`config.mk`:
```
export PLATFORM = asap7
export DESIGN_NAME = baby_store
export DESIGN_NICKNAME = d
export VERILOG_FILES = /design/src/rtl/baby_store.sv
export SDC_FILE = /design/constraint.sdc
export NUM_CORES = 1
export LEC_CHECK = 0
export BUFFER_PORTS_ARGS = -buffer_cell BUFx2_ASAP7_75t_R
export CAP_MARGIN = 20
export CORE_UTILIZATION = 45
export CORNER = BC
export CTS_BUF_LIST = BUFx4_ASAP7_75t_R
export CTS_CLUSTER_DIAMETER = 10
export DETAILED_ROUTE_END_ITERATION = 12
export PLACE_DENSITY = 0.68
export SETUP_SLACK_MARGIN = 10.0
export SLEW_MARGIN = 20
export SYNTH_ARGS = -nofsm -noshare
export SYNTH_HDL_FRONTEND = slang
export SYNTH_SLANG_ARGS = --single-unit
export TNS_END_PERCENT = 30
```
`constraint.sdc`:
```
# times in ps, capacitances in fF
create_clock -name clock -period 320 [get_ports clock]
set_input_delay 48 -clock clock [delete_from_list [all_inputs] [get_ports clock]]
set_output_delay 48 -clock clock [all_outputs]
set_load 1 [all_outputs]
```
`src/rtl/baby_store.sv`:
```
`timescale 1ns/1ps
// Main store for the Manchester Baby core: 32 x 32-bit words plus a byte-serial program loader.
// Latency: core reads are combinational; core and loader writes land on the rising edge.
// Backpressure: load_ready is high only in LOAD; while it is low the host must hold its byte.
module baby_store (
    input  logic        clock,
    input  logic        reset_i,
    input  logic [4:0]  ram_addr_i,
    input  logic        ram_rw_en_i,
    input  logic [31:0] ram_data_i,
    output logic [31:0] ram_data_o,
    input  logic        load_mode_i,
    input  logic        load_valid_i,
    input  logic [7:0]  load_byte_i,
    output logic        load_ready_o,
    output logic        load_done_o,
    output logic [7:0]  load_sum_o
);

    typedef enum logic [1:0] {
        IDLE = 2'd0,
        LOAD = 2'd1,
        DONE = 2'd2
    } state_t;

    state_t      state;
    state_t      next_state;
    logic [31:0] store [32];
    logic [1:0]  byte_cnt;
    logic [4:0]  word_addr;
    // Holds bytes 0..2 of the word being assembled; byte 3 goes straight
    // into the store together with these on the completing edge.
    logic [23:0] asm_reg;
    logic [7:0]  sum;
    logic        ready_q;
    logic        done_q;

    logic accept;
    logic word_fin;
    logic start;

    // A byte is only taken while the host still owns the write path, so a
    // byte offered in the same cycle load_mode drops is part of the discarded partial word.
    assign accept   = (state == LOAD) && load_mode_i && load_valid_i;
    assign word_fin = accept && (byte_cnt == 2'd3);
    assign start    = (state == IDLE) && load_mode_i;

    assign ram_data_o   = store[ram_addr_i];
    assign load_ready_o = ready_q;
    assign load_done_o  = done_q;
    assign load_sum_o   = sum;

    // Next-state logic for the loader.
    always_comb begin
        next_state = state;
        case (state)
            IDLE: if (load_mode_i) next_state = LOAD;
            LOAD: begin
                if (!load_mode_i)
                    next_state = IDLE;
                else if (word_fin && (word_addr == 5'd31))
                    next_state = DONE;
            end
            DONE: if (!load_mode_i) next_state = IDLE;
            default: next_state = IDLE;
        endcase
    end

    // State register; ready/done are registered copies of the next state decode.
    always_ff @(posedge clock) begin
        if (reset_i) begin
            state   <= IDLE;
            ready_q <= 1'b0;
            done_q  <= 1'b0;
        end else begin
            state   <= next_state;
            ready_q <= (next_state == LOAD);
            done_q  <= (next_state == DONE);
        end
    end

    // Loader datapath: byte assembly, counters and running checksum.
    always_ff @(posedge clock) begin
        if (reset_i || start) begin
            byte_cnt  <= 2'd0;
            word_addr <= 5'd0;
            asm_reg   <= 24'd0;
            sum       <= 8'd0;
        end else if (accept) begin
            case (byte_cnt)
                2'd0:    asm_reg[7:0]   <= load_byte_i;
                2'd1:    asm_reg[15:8]  <= load_byte_i;
                2'd2:    asm_reg[23:16] <= load_byte_i;
                default: asm_reg        <= asm_reg;
            endcase
            byte_cnt <= byte_cnt + 2'd1;
            sum      <= sum + load_byte_i;
            if (word_fin)
                word_addr <= word_addr + 5'd1;
        end
    end

    // Storage array; loader and core writes are exclusive because the
    // loader only writes while load_mode is high, which blocks the core.
    always_ff @(posedge clock) begin
        if (reset_i) begin
            for (int i = 0; i < 32; i++)
                store[i] <= 32'd0;
        end else if (word_fin) begin
            store[word_addr] <= {load_byte_i, asm_reg};
        end else if (ram_rw_en_i && !load_mode_i) begin
            store[ram_addr_i] <= ram_data_i;
        end
    end

endmodule

```
==> results of run 1 <==
==> worst paths after layout <==
check / startpoint / end / cells past startpoint / slack (ps)
setup / recovery: ram_addr_i[1] / ram_data_o[30] / 10 / -9
hold / removal: ram_data_i[30] / store[6][30]$_SDFFCE_PN0P_ / 6 / 11
setup reg to reg: byte_cnt[0]$_SDFFE_PP0P_ / store[28][7]$_SDFFCE_PN0P_ / 7 / 21
hold reg to reg: store[15][18]$_SDFFCE_PN0P_ / store[15][18]$_SDFFCE_PN0P_ / 2 / 44
==> per-stage QoR <==
stage               worst slack, ps  hold WS, ps  setup TNS [ps]
detailed placement            -4.75         44.3           -18.4
floorplan                      34.7         43.5               0
global placement              -2.26         44.1           -4.79
finish                        -9.12         10.8           -51.4
CTS                           -13.8        0.171            -126
global route                  -18.1        0.554            -312
==> cells by family after synthesis <==
group,count (synthesis),synth area share (%)
AO/OA/AOI/OAI,2318,33.1
XOR/XNOR,4,0.0820
adder cells (fa/ha/maj),8,0.153
buffers and inverters,1200,9.86
flip-flops,1065,39.7
AND/OR/NAND/NOR,1509,17.1
==> final cells by class <==
| type | count | share of cell area, % |
|---|---|---|
| Inverter | 506 | 2.67 |
| Multi-Input combinational cell | 3839 | 47.4 |
| Tap cell | 386 | 1.35 |
| Clock inverter | 39 | 0.284 |
| Timing Repair Buffer | 578 | 7.84 |
| Sequential cell | 1065 | 37.3 |
| Clock buffer | 254 | 3.11 |
==> worst register-to-register path, stage by stage, from the launching register on <==
cell,delay [ps]
DFFHQNx1,44
OR2x2,22
OR5x1,40
OA22x2,36
OR5x2,53
BUFx3,26
OAI21x1,48
OA21x2,19
==> cells in the mapped netlist, types with 11 or more instances <==
master	number
NAND2x1	535
BUFx6f	42
OAI21x1	1088
OA211x2	506
BUFx3	92
OR5x1	33
AO21x1	97
OR3x1	757
DFFHQNx1	1065
OA21x2	607
OR2x2	38
AND2x2	11
AOI21x1	11
INVx1	505
BUFx2	560
AND5x1	16
AND3x1	108
==> routing by layer <==
layer	routed length, µm	part of all wire (%)	track usage [%]
M2	7850	35	33.5
M3	10300	45	26.2
M4	4180	18	6.53
M5	356	1.6	1.75
M6	6	0.026	0
M7	0	0	0
==> power by group through the flow <==
stage	Sequential [µW]	Clock, µW	Combinational, µW
global placement	5230	0	1040
global route	5060	3980	1120
finish	5060	3810	1090
floorplan	5220	0	814
detailed placement	5230	0	1040
CTS	5060	3800	1070
==> repair_timing <==
item                                   CTS  global route
resized for setup                       31             4
cloned                                   0             1
endpoints found under the hold margin  194             0
hold buffers                            48             0
setup endpoints to repair               32            32
setup buffers                            2             6
pin swaps                               65            42
==> layout by cell type, fill, tap and decap left out, types with 2 or more instances in the layout <==
| cell | count |
|---|---|
| NAND2x1 | 535 |
| AO22x1 | 2 |
| AND4x1 | 4 |
| AND5x1 | 16 |
| INVx2 | 38 |
| BUFx8 | 2 |
| OA22x2 | 2 |
| AND3x1 | 107 |
| AND2x2 | 11 |
| OAI21x1 | 1088 |
| FAx1 | 2 |
| AO221x1 | 2 |
| BUFx3 | 252 |
| BUFx4 | 254 |
| BUFx24 | 8 |
| BUFx12f | 2 |
| BUFx6f | 204 |
| MAJx2 | 6 |
| AO21x1 | 97 |
| INVx1 | 501 |
| OA21x2 | 607 |
| OR4x1 | 6 |
| BUFx16f | 4 |
| INVx3 | 4 |
| OR3x1 | 757 |
| OR5x1 | 17 |
| AOI21x1 | 11 |
| XNOR2x2 | 4 |
| BUFx2 | 105 |
| DFFHQNx1 | 1065 |
| OR5x2 | 16 |
| OR2x2 | 38 |
| OA211x2 | 506 |
| INVx4 | 2 |
| AOI211x1 | 2 |
==> results.toml, run 1 <==
[synthesis]
ys_ff_latch = 1065
yosysSeqAreaShare_pct = 39.7
ys_types = 29
avgSynthCellArea_um2 = 0.128
postSynthCellCount = 6104
synth_nets = 6156
synth_top_area_share_pct = 39.7
yosysTopAreaCell = "DFFHQNx1"
ys.flop_type = "DFFHQNx1"
synthArstFlopShare_pct = 0
synth_area_um2 = 782
yosys_warnings = 1
netlist_top_cells_area = "DFFHQNx1, OAI21x1, OR3x1"

[finish]
final_cell_area_um2 = 832
syn_to_final_growth_pct = 6.40
n_fill_cell = 8361
regArea_um2 = 311
largest_reg_flops = 1024
drive_gt1_share_pct = 32.9
final_cells = 6667
antenna_cells = 0
final_core_util_pct = 48.1
multi_input_area_um2 = 395
layout.nets = 6222

[global_routing]
grtUsageTotal_pct = 13.8
grt-ovfl-total = 0
grt_pass1_wl_um = 32000
grt_pass1_vias = 50192
grt_max_degree = 262

[route]
first_pass_iters = 6
routed_wl_um = 22700
postRouteAntennaNets = 0
drt_iter0_drc = 1753
via_count = 60160
routedWlPerCell_um = 3.40
drc_errors = 0
viasPerCell = 9.02

[floorplanning]
initial_core_util_pct = 45.2
fp.dieW_um = 43.7
die_y_um = 43.7
io_pins = 92
core-area_mm2 = 0.00173
row_count = 154
dieArea_mm2 = 0.00191

[power]
p_int_uw = 7400
p_leak_uw = 0.592
p_clk_share_pct = 38.2
p_switching_uw = 2560
swShare_pct = 25.7
ir_worst_vdd_mv = 3.73
pwr-share-seq_pct = 50.8
power_density_mw_per_mm2 = 12000
p_comb_share_pct = 11.0
fin_total_pwr_uw = 9960

[sta]
postLayoutSetupSlackWorst_ps = -9.12
max_freq_mhz = 3040
min_period_ps = 329
slew_headroom_pct = 14.5
setup_viol = 18
worst_pin_slew_ps = 273
slew_violations = 0
timing.final.crit_share_pct = 103
rsz0062_at_grt = "true"
finalHoldViolCount = 0
skew_ps = 7.59

[hold_path]
hold_path_class = "input port to register"

[placement]
hpwl_um = 14500
placed_cell_area_um2 = 797
io_buffers = 91
place_inst = 6313
place_congestion = 0.608

[clock_network]
cts-root-buf = "BUFx4"
clkTransAtPathRegs_ps = 13
tritoncts = "built"
cts_htree_levels = 4
cts_buffer_depth = 3
cts_sinks = 1065
clk_latency_ps = 97
cts_buffers = 180

[setup_path]
cpPeakStageDelay_ps = 27
cpMostUsedCell = "BUFx6f"
cpMaxStageDelayCell = "OA211x2"
endpoint_kind = "output port"
critical_path.top_delay_family = "buffers and inverters"
crit_path_max_fanout = 19
worstPathArrival_ps = 281
cp_cell_sequence = "BUFx8 > BUFx6f > BUFx6f > NAND2x1 > OA211x2 > OR3x1 > AND3x1 > AO21x1 > OA21x2 > BUFx3"
path_class = "input port to output port"
crit_path_start_kind = "input port"
cp.required_ps = 272
path_buf_inv = 4

[flow_run]
maxCapViolCount = 0

[status]
status = "finished, violations left"
violations = "setup timing"
Note: power is estimated with default switching activity, not from simulation.
==> inputs of run 2 (changes only) <==
--- a/config.mk
+++ b/config.mk
@@ -5,7 +5,7 @@
 export SDC_FILE = /design/constraint.sdc
 export NUM_CORES = 1
 export LEC_CHECK = 0
-export BUFFER_PORTS_ARGS = -buffer_cell BUFx2_ASAP7_75t_R
+export BUFFER_PORTS_ARGS = -buffer_cell BUFx4_ASAP7_75t_R
 export CAP_MARGIN = 20
 export CORE_UTILIZATION = 45
 export CORNER = BC
==> run 2 against run 1 <==
Net effect: the run ends with slew limit, setup timing unresolved; total power shrank 0.20%; global-route usage grew 0.081 points; worst setup slack lost 1.8 ps; critical path depth shrank 1; first-iteration DRC count shrank 12%; via count shrank 0.44%; sequential share of layout area grew 0.089 points; critical path type unchanged; critical endpoint is now ram_data_o[14].
==> results.toml, run 2 (synthesis results as in run 1) <==
[floorplanning]
die_y_um = 43.7
row_count = 154
io_pins = 92
initial_core_util_pct = 45.2
dieArea_mm2 = 0.00191
fp.dieW_um = 43.7
core-area_mm2 = 0.00173

[finish]
drive_gt1_share_pct = 32.7
final_cell_area_um2 = 830
layout.nets = 6202
n_fill_cell = 8483
largest_reg_flops = 1024
antenna_cells = 0
final_cell_mix = "OAI21x1, DFFHQNx1, OR3x1, OA21x2, NAND2x1"
layout_commonest_cell = "OAI21x1"
syn_to_final_growth_pct = 6.15

[sta]
skew_ps = 9.36
timing.final.crit_share_pct = 103
postLayoutSetupSlackWorst_ps = -10.9
finalHoldViolCount = 0
setup_viol = 23
rsz0062_at_grt = "true"
fin_tns_setup_ps = -104
max_freq_mhz = 3020
slew_headroom_pct = -17.2
min_period_ps = 331
slew_violations = 83
worst_pin_slew_ps = 375

[placement]
placed_cell_area_um2 = 797
hpwl_um = 14500
io_buffers = 91
place_congestion = 0.602

[setup_path]
cpMaxStageDelayCell = "OA211x2"
rrSetupSlack_ps = 21
worstPathArrival_ps = 283
endpoint_kind = "output port"
path_buf_inv = 4
crit_path_max_fanout = 59
path_class = "input port to output port"
r2r-start = "byte_cnt[0]$_SDFFE_PP0P_"
cp.required_ps = 272
crit_path_start_kind = "input port"
cpPeakStageDelay_ps = 52
crit_start = "ram_addr_i[0]"
cp_cell_sequence = "BUFx4 > INVx5 > BUFx12f > OA211x2 > OA21x2 > AO21x1 > AO21x1 > OA21x2 > BUFx4"
critical_path.top_delay_family = "compound AO/OA/AOI/OAI gates"

[clock_network]
tritoncts = "built"
cts-root-buf = "BUFx4"
cts_buffer_depth = 3
clkTransAtPathRegs_ps = 14
cts_buffers = 181
clk_latency_ps = 101
cts_sinks = 1065
cts_htree_levels = 4

[global_routing]
grt_max_degree = 130
grt_pass1_vias = 50450
grt-ovfl-total = 0
grtUsageTotal_pct = 13.9
grt_pass1_wl_um = 32200

[power]
ir_worst_vdd_mv = 3.57
p_leak_uw = 0.589
power_density_mw_per_mm2 = 12000

[hold_path]
hold_start = "ram_data_i[8]"
hold_path_class = "input port to register"

[flow_run]
maxCapViolCount = 0

[route]
routed.top_layer = "M6"
postRouteAntennaNets = 0
routedWlPerCell_um = 3.43
via_count = 59896
routed_wl_um = 22800
m4WireLength_um = 4070
drt-m2-wl_um = 7850
viasPerCell = 9.01
drc_errors = 0
first_pass_iters = 6
wl_m3_um = 10400
drt_iter0_drc = 1543

[status]
violations = "slew limit, setup timing"
status = "finished, violations left"
run 2: path summary, 6_finish.rpt:
check	end	cells after the start
max	ram_data_o[14]	9
max reg2reg	store[16][12]$_SDFFCE_PN0P_	8
min	store[7][8]$_SDFFCE_PN0P_	5
min reg2reg	store[30][19]$_SDFFCE_PN0P_	2
run 2: power by group:
group          internal, µW  switching [µW]  total, µW
combinational           455             636       1090
clock                  1860            1930       3790
sequential             5040            14.6       5060
run 2: area by class of cell:
type	instances	area (µm²)	area share [%]
timing repair buffer	557	63.4	7.64
clock buffer	246	25.1	3.02
tap	386	11.3	1.36
clock inverter	47	2.95	0.355
sequential	1065	311	37.4
inverter	506	22.2	2.68
multi-input combinational	3839	395	47.5
run 2: repair_timing:
action	4_1_cts	5_1_grt
pin swaps	20	33
hold buffers	45	1
endpoints found under the hold margin	167	2
setup buffers	1	3
endpoints found under the setup margin	32	32
gates resized for setup	35	14
run 2: through the flow:
step | setup slack (ps) | util, % | cells | power [µW] | hold WS (ps)
floorplan | 34.7 | - | 6104 | 6040 | 43.5
global placement | -4.84 | 46.1 | 6303 | 6280 | 44.2
detailed placement | -6.95 | 46.1 | 6303 | 6280 | 44.3
CTS | -12.7 | 47.9 | 6642 | 9900 | 0.165
global route | -17.4 | 48.0 | 6646 | 10100 | 1.60
finish | -10.9 | 48.0 | 6646 | 9940 | 9.68
run 2: layer usage:
| metal | up-vias | GRT usage (%) |
|---|---|---|
| M4 | 417 | 6.27 |
| M2 | 33277 | 33.4 |
| M3 | 5013 | 26.6 |
| M6 | 0 | 0 |
| M5 | 8 | 2.06 |
| M7 | - | 0 |
| M1 | 21181 | - |
run 2: worst register-to-register path, delay by kind of cell (launching register included):
kind,cells,stage delay (ps)
simple gates,3,111
buf+inv,2,68
compound gates,3,63
flops,1,44
==> inputs of run 3 (changes only) <==
--- a/config.mk
+++ b/config.mk
@@ -7,6 +7,7 @@
 export LEC_CHECK = 0
 export BUFFER_PORTS_ARGS = -buffer_cell BUFx4_ASAP7_75t_R
 export CAP_MARGIN = 20
+export CORE_MARGIN = 1
 export CORE_UTILIZATION = 45
 export CORNER = BC
 export CTS_BUF_LIST = BUFx4_ASAP7_75t_R
@@ -14,6 +15,7 @@
 export DETAILED_ROUTE_END_ITERATION = 12
 export PLACE_DENSITY = 0.68
 export SETUP_SLACK_MARGIN = 10.0
+export SKIP_CTS_REPAIR_TIMING = 1
 export SLEW_MARGIN = 20
 export SYNTH_ARGS = -nofsm -noshare
 export SYNTH_HDL_FRONTEND = slang
==> run 3 against run 2 <==
Net effect: the flow still finishes with violations (slew limit, setup timing); cell area barely moved; sequential share of layout area barely moved; fmax rose by 0.60%; worst setup slack improved by 2.0 ps; sequential power barely moved; flip-flop and latch count did not move; utilization barely moved; die area did not move.
==> results.toml, run 3 (synthesis results as in run 1) <==
[finish]
layout_commonest_cell = "OAI21x1"
final_cell_mix = "OAI21x1, DFFHQNx1, OR3x1, OA21x2, NAND2x1"
syn_to_final_growth_pct = 6.16
largest_reg_flops = 1024
drive_gt1_share_pct = 32.8
final_cells = 6648
antenna_cells = 0
n_fill_cell = 8490
layout.nets = 6204

[route]
drt_iter0_drc = 1579
routedWlPerCell_um = 3.43
drt-m2-wl_um = 7880
routed_wl_um = 22800
via_count = 60103
m4WireLength_um = 4040
drc_errors = 0
wl_m3_um = 10500
first_pass_iters = 5
postRouteAntennaNets = 0
viasPerCell = 9.04
routed.top_layer = "M6"

[power]
p_leak_uw = 0.589
fin_total_pwr_uw = 9940
ir_worst_vdd_mv = 3.57
power_density_mw_per_mm2 = 12000

[floorplanning]
core-area_mm2 = 0.00173
fp.dieW_um = 43.7
dieArea_mm2 = 0.00191
initial_core_util_pct = 45.2
die_y_um = 43.7
io_pins = 92
row_count = 154

[status]
status = "finished, violations left"
violations = "slew limit, setup timing"

[setup_path]
path_class = "input port to output port"
endpoint_kind = "output port"
cp_cell_sequence = "BUFx4 > INVx5 > BUFx12f > OA211x2 > OA21x2 > AO21x1 > AO21x1 > OA21x2 > BUFx4"
crit_path_max_fanout = 59
cp.required_ps = 272
worstPathArrival_ps = 281
crit_path_start_kind = "input port"
cpPeakStageDelay_ps = 52
cpMaxStageDelayCell = "OA211x2"

[hold_path]
hold_path_class = "input port to register"

[placement]
place_ws_ps = -6.95
place_inst = 6303
hpwl_um = 14500
place_congestion = 0.602
io_buffers = 91

[clock_network]
cts_htree_levels = 4
clk_latency_ps = 101
cts-root-buf = "BUFx4"
cts_buffers = 181
tritoncts = "built"
clkTransAtPathRegs_ps = 14
cts_sinks = 1065
cts_buffer_depth = 3

[sta]
postLayoutSetupSlackWorst_ps = -8.94
rsz0062_at_grt = "true"
timing.final.crit_share_pct = 103
max_freq_mhz = 3040
whs_ps = 7.86
finalHoldViolCount = 0
setup_viol = 19
skew_ps = 9.46
fin_tns_setup_ps = -65.6
slew_headroom_pct = -3.53
worst_pin_slew_ps = 331
min_period_ps = 329
slew_violations = 26

[global_routing]
grt_max_degree = 130
grt_pass1_vias = 50184
grt_pass1_wl_um = 32000
grtUsageTotal_pct = 13.9
grt-ovfl-total = 0

[flow_run]
maxCapViolCount = 0
==> run 3: cell types whose count changed in the layout (fill, tap and decap cells not counted) <==
| cell | previous run | this run |
|---|---|---|
| BUFx4 | 314 | 317 |
| BUFx3 | 221 | 223 |
| BUFx6f | 214 | 211 |
==> run 3: worst paths after layout <==
| kind | from | end | slack, ps | cells past startpoint |
|---|---|---|---|---|
| setup / recovery | ram_addr_i[0] | ram_data_o[14] | -9 | 9 |
| hold / removal | load_byte_i[6] | load_sum_o[6]$_SDFFE_PP0P_ | 8 | 6 |
| setup reg to reg | byte_cnt[0]$_SDFFE_PP0P_ | store[16][12]$_SDFFCE_PN0P_ | 21 | 8 |
| hold reg to reg | store[3][27]$_SDFFCE_PN0P_ | store[3][27]$_SDFFCE_PN0P_ | 44 | 2 |
==> run 3: critical path, delay by kind of cell <==
kind,cells,cell delay [ps]
AOI/OAI and AO/OA,5,123
buffers and inverters,4,72
==> run 3: routing by layer <==
metal	vias to the layer above	global-route usage, %
M7	-	0
M6	0	0
M5	8	2.03
M4	425	6.16
M3	5054	26.4
M2	33431	33.4
M1	21185	-
==> run 3: stage by stage <==
| stage | utilization (%) | instance area (µm²) |
|---|---|---|
| global route | 48.0 | 830 |
| floorplan | - | 782 |
| global placement | 46.1 | 797 |
| detailed placement | 46.1 | 797 |
| CTS | 47.7 | 825 |
| finish | 48.0 | 830 |
==> run 3: area by class of cell <==
class                      count  area, µm²  share of cell area [%]
clock buffer                 246       25.1                    3.02
clock inverter                47       2.95                   0.355
inverter                     506       22.2                    2.68
multi-input combinational   3839        395                    47.5
sequential                  1065        311                    37.4
tap                          386       11.3                    1.36
timing repair buffer         559       63.5                    7.64
==> run 3: report_power, final <==
group / leakage [µW] / total, µW / internal (µW) / switching, µW
clock network: 0.0205 / 3790 / 1860 / 1930
logic: 0.393 / 1090 / 453 / 636
registers: 0.176 / 5060 / 5040 / 14.5
